--- src/rtl/spi_main_if.sv ---
// Host-side command/response bus of the SPI controller.
// The host issues a one-cycle start with cmd/wr_data and sees busy/done/err/rd_data come back.
interface spi_main_if;
    logic         start;
    logic [4:0]   cmd;
    logic [127:0] wr_data;
    logic [127:0] rd_data;
    logic         busy;
    logic         done;
    logic         err;

    modport master (output start, cmd, wr_data, input rd_data, busy, done, err);
    modport slave  (input start, cmd, wr_data, output rd_data, busy, done, err);
endinterface

--- src/rtl/spi_main.sv ---
// SPI controller for the ASCON SPI subnode: one start strobe becomes one framed transaction
// (CSB low, 5-bit command, 128/64/3 payload bits, CSB high), with MISO captured on reads.
module spi_main #(
    parameter int unsigned CLK_DIV = 4
) (
    input  logic      clk,
    input  logic      rst_n,
    spi_main_if.slave host,
    output logic      sck,
    output logic      csb,
    output logic      mosi,
    input  logic      miso
);
    typedef enum logic [2:0] {
        S_IDLE,
        S_LEAD,
        S_HIGH,
        S_LOW,
        S_TRAIL,
        S_GAP
    } state_t;

    localparam logic [7:0] DIV_LAST = 8'(CLK_DIV - 1);

    state_t       state_q, state_d;
    logic [7:0]   div_q, div_d;
    logic [7:0]   bit_cnt_q, bit_cnt_d;
    logic [7:0]   len_q, len_d;
    logic [4:0]   cmd_q, cmd_d;
    logic [127:0] wr_q, wr_d;
    logic [127:0] rd_q, rd_d;
    logic         busy_q, busy_d;
    logic         done_q, done_d;
    logic         err_q, err_d;
    logic         sck_q, sck_d;
    logic         csb_q, csb_d;
    logic         mosi_q, mosi_d;
    logic         tick;

    function automatic logic cmd_legal(input logic [3:0] c);
        cmd_legal = (c <= 4'd8);
    endfunction

    function automatic logic [7:0] payload_len(input logic [3:0] c);
        case (c)
            4'd0, 4'd1, 4'd2: payload_len = 8'd128;
            4'd3:             payload_len = 8'd3;
            default:          payload_len = 8'd64;
        endcase
    endfunction

    // Bit presented on MOSI ahead of rising edge k+1 (k counts rises already done).
    function automatic logic frame_bit(input logic [7:0] k, input logic [4:0] c,
                                       input logic [7:0] n, input logic [127:0] w);
        logic [2:0] cidx;
        logic [6:0] widx;
        cidx      = 3'd4 - k[2:0];
        widx      = 7'(n + 8'd4 - k);
        frame_bit = 1'b0;
        if (k < 8'd5) begin
            frame_bit = c[cidx];
        end else if (!c[4] && (k < n + 8'd5)) begin
            frame_bit = w[widx];
        end
    endfunction

    assign tick = (div_q == DIV_LAST);

    always_comb begin
        state_d   = state_q;
        div_d     = (state_q == S_IDLE || tick) ? 8'd0 : div_q + 8'd1;
        bit_cnt_d = bit_cnt_q;
        len_d     = len_q;
        cmd_d     = cmd_q;
        wr_d      = wr_q;
        rd_d      = rd_q;
        busy_d    = busy_q;
        done_d    = 1'b0;
        err_d     = 1'b0;
        sck_d     = sck_q;
        csb_d     = csb_q;
        mosi_d    = mosi_q;

        case (state_q)
            S_IDLE: begin
                sck_d = 1'b0;
                csb_d = 1'b1;
                if (host.start) begin
                    if (cmd_legal(host.cmd[3:0])) begin
                        cmd_d     = host.cmd;
                        len_d     = payload_len(host.cmd[3:0]);
                        wr_d      = host.wr_data;
                        rd_d      = '0;
                        bit_cnt_d = 8'd0;
                        busy_d    = 1'b1;
                        csb_d     = 1'b0;
                        mosi_d    = host.cmd[4];
                        div_d     = 8'd0;
                        state_d   = S_LEAD;
                    end else begin
                        err_d = 1'b1;
                    end
                end
            end
            S_LEAD: begin
                if (tick) begin
                    sck_d   = 1'b1;
                    state_d = S_HIGH;
                end
            end
            S_HIGH: begin
                if (tick) begin
                    sck_d     = 1'b0;
                    bit_cnt_d = bit_cnt_q + 8'd1;
                    mosi_d    = frame_bit(bit_cnt_q + 8'd1, cmd_q, len_q, wr_q);
                    // MISO was updated one clk after the rise, so it is settled here.
                    if (cmd_q[4] && bit_cnt_q >= 8'd5) begin
                        rd_d = {rd_q[126:0], miso};
                    end
                    state_d = S_LOW;
                end
            end
            S_LOW: begin
                if (tick) begin
                    if (bit_cnt_q < len_q + 8'd5) begin
                        sck_d   = 1'b1;
                        state_d = S_HIGH;
                    end else begin
                        state_d = S_TRAIL;
                    end
                end
            end
            S_TRAIL: begin
                if (tick) begin
                    csb_d   = 1'b1;
                    mosi_d  = 1'b0;
                    state_d = S_GAP;
                end
            end
            S_GAP: begin
                if (tick) begin
                    done_d  = 1'b1;
                    busy_d  = 1'b0;
                    state_d = S_IDLE;
                end
            end
            default: begin
                state_d = S_IDLE;
                busy_d  = 1'b0;
                sck_d   = 1'b0;
                csb_d   = 1'b1;
            end
        endcase
    end

    always_ff @(posedge clk) begin
        if (!rst_n) begin
            state_q   <= S_IDLE;
            div_q     <= 8'd0;
            bit_cnt_q <= 8'd0;
            rd_q      <= '0;
            busy_q    <= 1'b0;
            done_q    <= 1'b0;
            err_q     <= 1'b0;
            sck_q     <= 1'b0;
            csb_q     <= 1'b1;
            mosi_q    <= 1'b0;
        end else begin
            state_q   <= state_d;
            div_q     <= div_d;
            bit_cnt_q <= bit_cnt_d;
            rd_q      <= rd_d;
            busy_q    <= busy_d;
            done_q    <= done_d;
            err_q     <= err_d;
            sck_q     <= sck_d;
            csb_q     <= csb_d;
            mosi_q    <= mosi_d;
        end
    end

    // Latched command and payload are only consumed outside IDLE, so they need no reset.
    always_ff @(posedge clk) begin
        len_q <= len_d;
        cmd_q <= cmd_d;
        wr_q  <= wr_d;
    end

    assign host.rd_data = rd_q;
    assign host.busy    = busy_q;
    assign host.done    = done_q;
    assign host.err     = err_q;
    assign sck          = sck_q;
    assign csb          = csb_q;
    assign mosi         = mosi_q;
endmodule
--- src/flat_wrapper.sv ---
// flat-port wrapper written by rule: the top's interface ports become plain ports
module spi_main_flat 
#(
    parameter int unsigned CLK_DIV = 4
)
  (clk, rst_n, sck, csb, mosi, miso, host_start, host_cmd, host_wr_data, host_rd_data, host_busy, host_done, host_err);
  spi_main_if host_i ();
  input  logic clk;
  input  logic rst_n;
  output logic sck;
  output logic csb;
  output logic mosi;
  input  logic miso;
  input wire logic [$bits(host_i.start)-1:0] host_start;
  input wire logic [$bits(host_i.cmd)-1:0] host_cmd;
  input wire logic [$bits(host_i.wr_data)-1:0] host_wr_data;
  output wire logic [$bits(host_i.rd_data)-1:0] host_rd_data;
  output wire logic [$bits(host_i.busy)-1:0] host_busy;
  output wire logic [$bits(host_i.done)-1:0] host_done;
  output wire logic [$bits(host_i.err)-1:0] host_err;
  assign host_i.start = host_start;
  assign host_i.cmd = host_cmd;
  assign host_i.wr_data = host_wr_data;
  assign host_rd_data = host_i.rd_data;
  assign host_busy = host_i.busy;
  assign host_done = host_i.done;
  assign host_err = host_i.err;
  spi_main #(.CLK_DIV(CLK_DIV)) u_core (.clk(clk), .rst_n(rst_n), .host(host_i), .sck(sck), .csb(csb), .mosi(mosi), .miso(miso));
endmodule
--- config.mk ---
export PLATFORM = asap7
export DESIGN_NAME = spi_main_flat
export DESIGN_NICKNAME = d
export VERILOG_FILES = /design/src/rtl/spi_main_if.sv /design/src/rtl/spi_main.sv /design/src/flat_wrapper.sv
export SDC_FILE = /design/constraint.sdc
export NUM_CORES = 1
export LEC_CHECK = 0
export BUFFER_PORTS_ARGS = -buffer_cell BUFx4_ASAP7_75t_R
export CAP_MARGIN = 10
export CELL_PAD_IN_SITES_DETAIL_PLACEMENT = 1
export CELL_PAD_IN_SITES_GLOBAL_PLACEMENT = 1
export CORE_MARGIN = 1.2
export CORE_UTILIZATION = 48
export CORNER = WC
export DETAILED_ROUTE_END_ITERATION = 10
export PLACE_DENSITY = 0.91
export SYNTH_ARGS = -nofsm -noshare
export SYNTH_HDL_FRONTEND = slang
export SYNTH_SLANG_ARGS = --single-unit
--- constraint.sdc ---
# times in ps, capacitances in fF
create_clock -name clk -period 1330 [get_ports clk]
set_input_delay 332.5 -clock clk [delete_from_list [all_inputs] [get_ports clk]]
set_output_delay 332.5 -clock clk [all_outputs]
set_load 2 [all_outputs]
==> flow_summary.rst, run 1 <==
.. list-table::
   :header-rows: 1

   * - Metric
     - Value
   * - Avg WL per Cell
     - 2.347 µm
   * - Upper clock frequency limit
     - 1131 MHz
   * - Number of H-tree branching levels
     - 2
   * - Clock Skews
     - 12.18 ps
   * - Final critical-path share of the clock period
     - 66.51%
   * - Final Hold Viols
     - 0
   * - Final worst path period need
     - 884.5 ps
   * - Cell Rows
     - 74
   * - Initial detailed-routing violation count
     - 358
   * - Number of resized instances in the post-cts repair step
     - 0
   * - Post-CTS repair timing setup buffer count
     - 0
   * - Number of warnings issued by yosys
     - 1
   * - Die H
     - 22.54 µm
   * - Most Frequent Cell on Critical Path
     - BUFx2
   * - Final instance count without filler cells
     - 1,842
   * - Most common cell in the netlist
     - DFFHQNx1
   * - Std-Cell Core Area
     - 401.4 µm²
   * - Hold buffer count at cts
     - 0
   * - Class of the tightest hold or removal check
     - reg2reg
   * - Aggregate routed wire length
     - 4.323 mm
   * - Remaining antenna violation count
     - 0
   * - Clock latency on the worst-skew pair
     - 142 ps
   * - Worst slack on hold paths
     - 100.1 ps
   * - Drt drc
     - 0
   * - Synth Net Count
     - 1,605
   * - Number of buffers added by the clock tree synthesis step
     - 36
   * - Placer Congestion
     - 0.5601
   * - Data arrival time of the critical path
     - 1016 ps
   * - Mapped cell area
     - 194.8 µm²
   * - Transition time at the pin with the least slew margin
     - 297.7 ps
   * - Static leakage
     - 3329 nW
   * - Die W
     - 22.54 µm
   * - Data required time of the critical path
     - 1461 ps
   * - Final number of max-transition violations
     - 0
   * - Synth Register Bits
     - 289
   * - Setup repair after global routing missed its margin
     - false
   * - Total negative slack
     - 0 ps
   * - Power density over the cells
     - 2316 nW/µm²
   * - Diodes inserted
     - 0
   * - Number of global-route vias before repair
     - 13,100
   * - Share of the yosys chip area belonging to registers
     - 43.27%
   * - Maximum single-stage delay on the critical path
     - 183 ps
   * - Number of vias per cell after detailed routing
     - 7.347
   * - Area growth from synthesis to final layout
     - 16.64%
   * - Pin count of the biggest net entering global routing
     - 100
   * - Post-Place Setup Slack
     - 465.7 ps
   * - Async set-or-reset flop fraction in the synthesized netlist
     - 0%
   * - Share of the core filled with cells
     - 56.60%
   * - Top fanout value on the critical path
     - 38
   * - Critical path cell sequence
     - OAI21x1 -> BUFx2 -> NAND2x2 -> BUFx2 -> AOI211x1 -> OR3x1 -> OA211x2 -> OR4x1 -> AND4x1 -> OA31x2
   * - Relative slew margins
     - 6.984%
   * - Post-Place Cells
     - 1,783
   * - Avg Synthesized Cell Area
     - 0.1327 µm²
   * - CTS tree
     - built
   * - Global-route wire length before repair
     - 6.781 mm
   * - Total number of nets in the final design
     - 1,810
   * - Filler cell count in the final layout
     - 2,774
   * - Vias post-DR
     - 13,530
   * - Number of search-and-repair iterations in the first detailed-routing pass
     - 4
   * - Largest area contributor in the netlist
     - DFFHQNx1
   * - Ports placed on the boundary
     - 271
   * - Cell types occupying the most area after synthesis
     - DFFHQNx1, OAI22x1, AO21x1
   * - Number of unique standard cell types used by synthesis
     - 41
   * - Setup slack of the worst register-to-register path
     - 445 ps
   * - CTS Sinks
     - 289
   * - Global route total overflow
     - 0
   * - Outcome
     - finished clean
   * - Effective utilization at floorplan
     - 48.53%
   * - Maximum clock insertion buffer count
     - 3
   * - Critical-path cell with the highest stage delay
     - DFFHQNx1
   * - Count of max-cap constraint violations
     - 0
   * - Area used by multi-input combinational logic
     - 93.85 µm²
   * - Ratio of cells with drive above 1 in the final layout
     - 35.24%
   * - Most common library cells after synthesis
     - DFFHQNx1, AO21x1, AND2x2
   * - Clock transition at the registers of the reported paths
     - 23 ps
   * - Full die area
     - 508.2 µm²
   * - GR Util All Layers
     - 10.08%
   * - Final-report setup violation count
     - 0
   * - Crit Path Class
     - reg2reg
   * - Worst setup EP type
     - flop
   * - Library cell used as clock root buffer
     - BUFx4
   * - Hpwl dp
     - 3.164 mm
   * - Startpoint type of the worst setup path
     - flop
   * - Fraction of synthesized cell area taken by the top area cell type
     - 43.27%
   * - Least setup slack across all paths after layout
     - 445.5 ps
   * - Most used flip-flop cell after synthesis
     - DFFHQNx1
   * - Sequential cell area
     - 84.29 µm²
   * - IR drop worst, VDD
     - 731.3 µV
   * - Number of buffers added on ports
     - 270
   * - Gate count after technology mapping
     - 1,468
==> state kept, by name, summed over array words and instances, names as in the netlist <==
name,cells
u_core.host.done,1
u_core.mosi,1
u_core.host.busy,1
u_core.host.rd_data,128
u_core.host.err,1
u_core.state_q,3
u_core.wr_q,128
u_core.sck,1
u_core.cmd_q,5
u_core.len_q,3
u_core.csb,1
u_core.div_q,8
u_core.bit_cnt_q,8
==> power by group <==
part / leakage [nW] / internal [mW] / switching [mW]
combinational: 2370 / 0.0510 / 0.0400
sequential: 796 / 0.247 / 0.0210
clock: 159 / 0.0946 / 0.0696
==> layout by cell type (no fill, tap or decap), drive strengths merged, types with 7 or more instances in the layout <==
cell    count
AND2      166
AND3       66
OA211      13
XNOR2       9
AO21      169
AOI21      17
OR4        10
INV       162
AOI211     15
OR2        19
BUF       343
OA21       27
AND4       19
OAI22     128
NAND2      24
AO32       12
DFFHQN    289
OAI21       7
OR3        22
NOR2      139
==> final cells by class <==
cell class	instances	share of cell area, %
clock buffer	59	3.844
inverter	162	3.119
multi-input combinational	900	41.31
sequential	289	37.10
tap	148	1.900
timing repair buffer	284	12.73
==> through the flow <==
step / area [µm²] / power (mW)
after global placement: 218.5 / 0.3666
final: 227.2 / 0.5263
after CTS: 227.2 / 0.5285
after detailed placement: 218.5 / 0.3680
after global routing: 227.2 / 0.5420
after floorplan: 194.8 / 0.3505
==> worst max-delay path, delay by kind of cell, from the launching register on <==
kind,cells,cell delay (ps)
buffers and inverters,2,211
AND/OR/NAND/NOR,4,287
flip-flops,1,183
AO/OA/AOI/OAI,4,176
==> logic make-up after synthesis <==
| group | after synthesis | share of synthesized area [%] |
|---|---|---|
| compound gates | 415 | 25.42 |
| xor+xnor | 12 | 0.9881 |
| fa+ha+maj | 1 | 0.06737 |
| buf+inv | 279 | 8.549 |
| flops | 289 | 43.27 |
| simple gates | 472 | 21.71 |
==> per-layer routing <==
layer / wire [µm] / vias up / GRT usage, %
M1: - / 5346 / -
M2: 1724 / 7301 / 23.19
M3: 2013 / 697 / 19.87
M4: 395 / 189 / 3.465
M5: 188 / 0 / 2.741
M6: 0 / 0 / 0
M7: 0 / - / 0
==> final timing paths <==
| path | from | endpoint | cells past startpoint |
|---|---|---|---|
| setup reg to reg | u_core.bit_cnt_q[0] | u_core.mosi | 10 |
| hold / removal | u_core.cmd_q[0] | u_core.cmd_q[0] | 2 |
| hold reg to reg | u_core.cmd_q[0] | u_core.cmd_q[0] | 2 |
| setup / recovery | u_core.bit_cnt_q[0] | u_core.mosi | 10 |
Note: power is estimated with default switching activity, not from simulation.
==> inputs of run 2 (changes only) <==
Settings changed: CORE_UTILIZATION 48 to 40, PLACE_DENSITY 0.91 to 0.82.
Clock period 1330 ps to 799 ps, I/O delays scaled along.
==> run 2 against run 1 <==
- core utilization fell by 9.2 points
- sequential share of layout area fell by 0.14 points
- largest power group unchanged
- final area rose by 0.39%
==> flow_summary.rst, run 2 (synthesis gave the netlist of run 1 again) <==
.. list-table::
   :header-rows: 1

   * - Metric
     - Value
   * - Outcome
     - finished clean (unchanged)
   * - Clock latency on the worst-skew pair
     - 127 ps (was 142 ps)
   * - CTS tree
     - built (unchanged)
   * - M3 routed WL
     - 2.050 mm (was 2.013 mm)
   * - Full die area
     - 598.6 µm² (was 508.2 µm²)
   * - Internal power contribution
     - 644.6 µW (was 392.4 µW)
   * - Number of global-route vias before repair
     - 12,790 (was 13,100)
   * - Number of resized instances in the post-cts repair step
     - 0 (unchanged)
   * - Maximum single-stage delay on the critical path
     - 153 ps (was 183 ps)
   * - Transition time at the pin with the least slew margin
     - 226.3 ps (was 297.7 ps)
   * - Avg WL per Cell
     - 2.400 µm (was 2.347 µm)
   * - Hpwl dp
     - 3.305 mm (was 3.164 mm)
   * - Die H
     - 24.47 µm (was 22.54 µm)
   * - Ports placed on the boundary
     - 271 (unchanged)
   * - Top fanout value on the critical path
     - 46 (was 38)
   * - Min-Delay Startpoint
     - u_core.cmd_q[0] (unchanged)
   * - Part of the power in registers
     - 51.3% (was 51.0%)
   * - Final instance count without filler cells
     - 1,844 (was 1,842)
   * - Clock transition at the registers of the reported paths
     - 23 ps (about the same)
   * - Class of the tightest hold or removal check
     - reg2reg (unchanged)
   * - Critical-path cell with the highest stage delay
     - DFFHQNx1 (unchanged)
   * - Commonest cells after routing, fill and taps aside
     - DFFHQNx1, BUFx4, AO21x1 (unchanged)
   * - Relative slew margins
     - 29.29% (was 6.984%)
   * - Wire length on M2
     - 1.795 mm (was 1.724 mm)
   * - Setup repair after global routing missed its margin
     - false (unchanged)
   * - Clock network fraction of total power
     - 30.7% (was 31.2%)
   * - Hold buffer count at cts
     - 0 (unchanged)
   * - Upper clock frequency limit
     - 1445 MHz (was 1131 MHz)
   * - DR WL M4
     - 426 µm (was 395 µm)
   * - CTS Sinks
     - 289 (unchanged)
   * - Number of buffers added on ports
     - 270 (unchanged)
   * - Data required time of the critical path
     - 912 ps (was 1461 ps)
   * - Number of search-and-repair iterations in the first detailed-routing pass
     - 4 (unchanged)
   * - Initial detailed-routing violation count
     - 294 (was 358)
   * - Aggregate routed wire length
     - 4.425 mm (was 4.323 mm)
   * - Top delay family on crit path
     - simple AND/OR/NAND/NOR gates (unchanged)
   * - Crit Path Class
     - reg2reg (unchanged)
   * - Critical path cell sequence
     - OR3x2 -> NAND2x2 -> BUFx6f -> AOI211x1 -> OR3x1 -> OA211x2 -> OR4x1 -> OA211x2 -> OA31x2 (was OAI21x1 -> BUFx2 -> NAND2x2 -> BUFx2 -> AOI211x1 -> OR3x1 -> OA211x2 -> OR4x1 -> AND4x1 -> OA31x2)
   * - IR drop worst, VDD
     - 2556 µV (was 731.3 µV)
   * - Number of buffer and inverter instances along the worst setup path
     - 1 (was 2)
   * - Pin count of the biggest net entering global routing
     - 81 (was 100)
   * - Final critical-path share of the clock period
     - 86.62% (was 66.51%)
   * - Count of max-cap constraint violations
     - 0 (unchanged)
   * - Crit Reg-Reg Endpoint
     - u_core.mosi (unchanged)
   * - Start of the worst register-to-register path
     - u_core.len_q[1] (was u_core.bit_cnt_q[0])
   * - Global route total overflow
     - 0 (unchanged)
   * - Least setup slack across all paths after layout
     - 106.9 ps (was 445.5 ps)
   * - GR Util All Layers
     - 8.660% (was 10.08%)
   * - Filler cell count in the final layout
     - 2,990 (was 2,774)
   * - Worst setup EP type
     - flop (unchanged)
   * - Final-report setup violation count
     - 0 (unchanged)
   * - Switching power
     - 222.3 µW (was 130.5 µW)
   * - Startpoint type of the worst setup path
     - flop (unchanged)
   * - Number of H-tree branching levels
     - 1 (was 2)
   * - Die W
     - 24.47 µm (was 22.54 µm)
   * - Final Hold Viols
     - 0 (unchanged)
   * - Post-CTS repair timing setup buffer count
     - 0 (unchanged)
   * - Data arrival time of the critical path
     - 806 ps (was 1016 ps)
   * - Ratio of cells with drive above 1 in the final layout
     - 34.78% (was 35.24%)
   * - Effective utilization at floorplan
     - 40.52% (was 48.53%)
   * - Placer Congestion
     - 0.5560 (was 0.5601)
   * - Area growth from synthesis to final layout
     - 17.10% (was 16.64%)
   * - Clock Skews
     - 14.68 ps (was 12.18 ps)
   * - Drt drc
     - 0 (unchanged)
   * - WHS Path Cells
     - 2 (unchanged)
   * - Sw frac
     - 25.54% (was 24.80%)
   * - Hold Path End
     - u_core.cmd_q[0] (unchanged)
   * - Summed area of non-filler cells in the final layout
     - 228.1 µm² (was 227.2 µm²)
   * - Final worst path period need
     - 692.1 ps (was 884.5 ps)
   * - Final number of max-transition violations
     - 0 (unchanged)
   * - Post-Place Cells
     - 1,813 (was 1,783)
   * - Most Frequent Cell on Critical Path
     - OA211x2 (was BUFx2)
   * - Maximum clock insertion buffer count
     - 3 (unchanged)
   * - Setup slack of the worst register-to-register path
     - 107 ps (was 445 ps)
   * - Cell Rows
     - 81 (was 74)
   * - Most common cell after layout, fill and taps aside
     - DFFHQNx1 (unchanged)
   * - Std-Cell Core Area
     - 480.7 µm² (was 401.4 µm²)
   * - Number of buffers added by the clock tree synthesis step
     - 18 (was 36)
   * - Cell depth of the worst flop-to-flop path
     - 9 (was 10)
   * - Library cell used as clock root buffer
     - BUFx8 (was BUFx4)
   * - Post-Place Setup Slack
     - 136.1 ps (was 465.7 ps)
   * - Power density over the cells
     - 3816 nW/µm² (was 2316 nW/µm²)
   * - Vias post-DR
     - 13,450 (was 13,530)
   * - Total negative slack
     - 0 ps (unchanged)
   * - Placed Area
     - 220.4 µm² (was 218.5 µm²)
   * - Number of vias per cell after detailed routing
     - 7.296 (was 7.347)
   * - Worst slack on hold paths
     - 97.75 ps (was 100.1 ps)
   * - Diodes inserted
     - 0 (unchanged)
   * - Total number of nets in the final design
     - 1,808 (was 1,810)
   * - Remaining antenna violation count
     - 0 (unchanged)
   * - Static leakage
     - 3369 nW (was 3329 nW)
   * - Share of power burned in combinational logic
     - 17.9% (was 17.7%)
   * - Global-route wire length before repair
     - 6.837 mm (was 6.781 mm)
[run 2: changes by cell type in the layout (fill, tap and decap cells not counted), sizes merged]
cell and delta:
BUF -15, INV +2, CKINVDC +1
[run 2: routing by layer]
metal,up-vias,GRT usage [%],share of wire (%)
M1,5332,-,-
M2,7294,20.52,41
M3,681,17.21,46
M4,147,2.715,9.6
M5,0,1.750,3.4
M6,0,0,0
M7,-,0,0
[run 2: power by group through the flow]
| stage | logic, mW | clock network [mW] | registers [mW] |
|---|---|---|---|
| after detailed placement | 0.156 | 0 | 0.458 |
| after global routing | 0.164 | 0.281 | 0.449 |
| after global placement | 0.154 | 0 | 0.458 |
| final | 0.156 | 0.267 | 0.447 |
| after CTS | 0.157 | 0.273 | 0.447 |
| after floorplan | 0.132 | 0 | 0.450 |
[run 2: stage by stage]
stage                     utilization (%)  power (mW)
after floorplan                         -      0.5816
after global placement              45.85      0.6120
after detailed placement            45.85      0.6133
after CTS                           47.45      0.8768
after global routing                47.45      0.8951
final                               47.45      0.8703
[run 2: how the worst max path moves through the flow]
stage,startpoint,endpoint,depth (start not counted)
global route,u_core.len_q[1],u_core.mosi,9
CTS,u_core.len_q[1],u_core.mosi,9
finish,u_core.len_q[1],u_core.mosi,9
floorplan,host_cmd[0],u_core.host.rd_data[26],9
global placement,u_core.len_q[1],u_core.mosi,9
detailed placement,u_core.len_q[1],u_core.mosi,9
[run 2: area by class of cell]
class,count,area (µm²),area share (%)
Multi-Input combinational cell,900,93.85,41.15
Inverter,162,7.086,3.107
Clock buffer,28,7.203,3.158
Sequential cell,289,84.29,36.96
Clock inverter,3,0.5103,0.2237
Timing Repair Buffer,300,30.41,13.34
Tap cell,162,4.724,2.071
[run 2: worst reg2reg max path: stages (launching register included)]
cell,delay [ps]
DFFHQNx1,153
OR3x2,94
NAND2x2,29
BUFx6f,58
AOI211x1,88
OR3x1,53
OA211x2,54
OR4x1,59
OA211x2,57
OA31x2,38
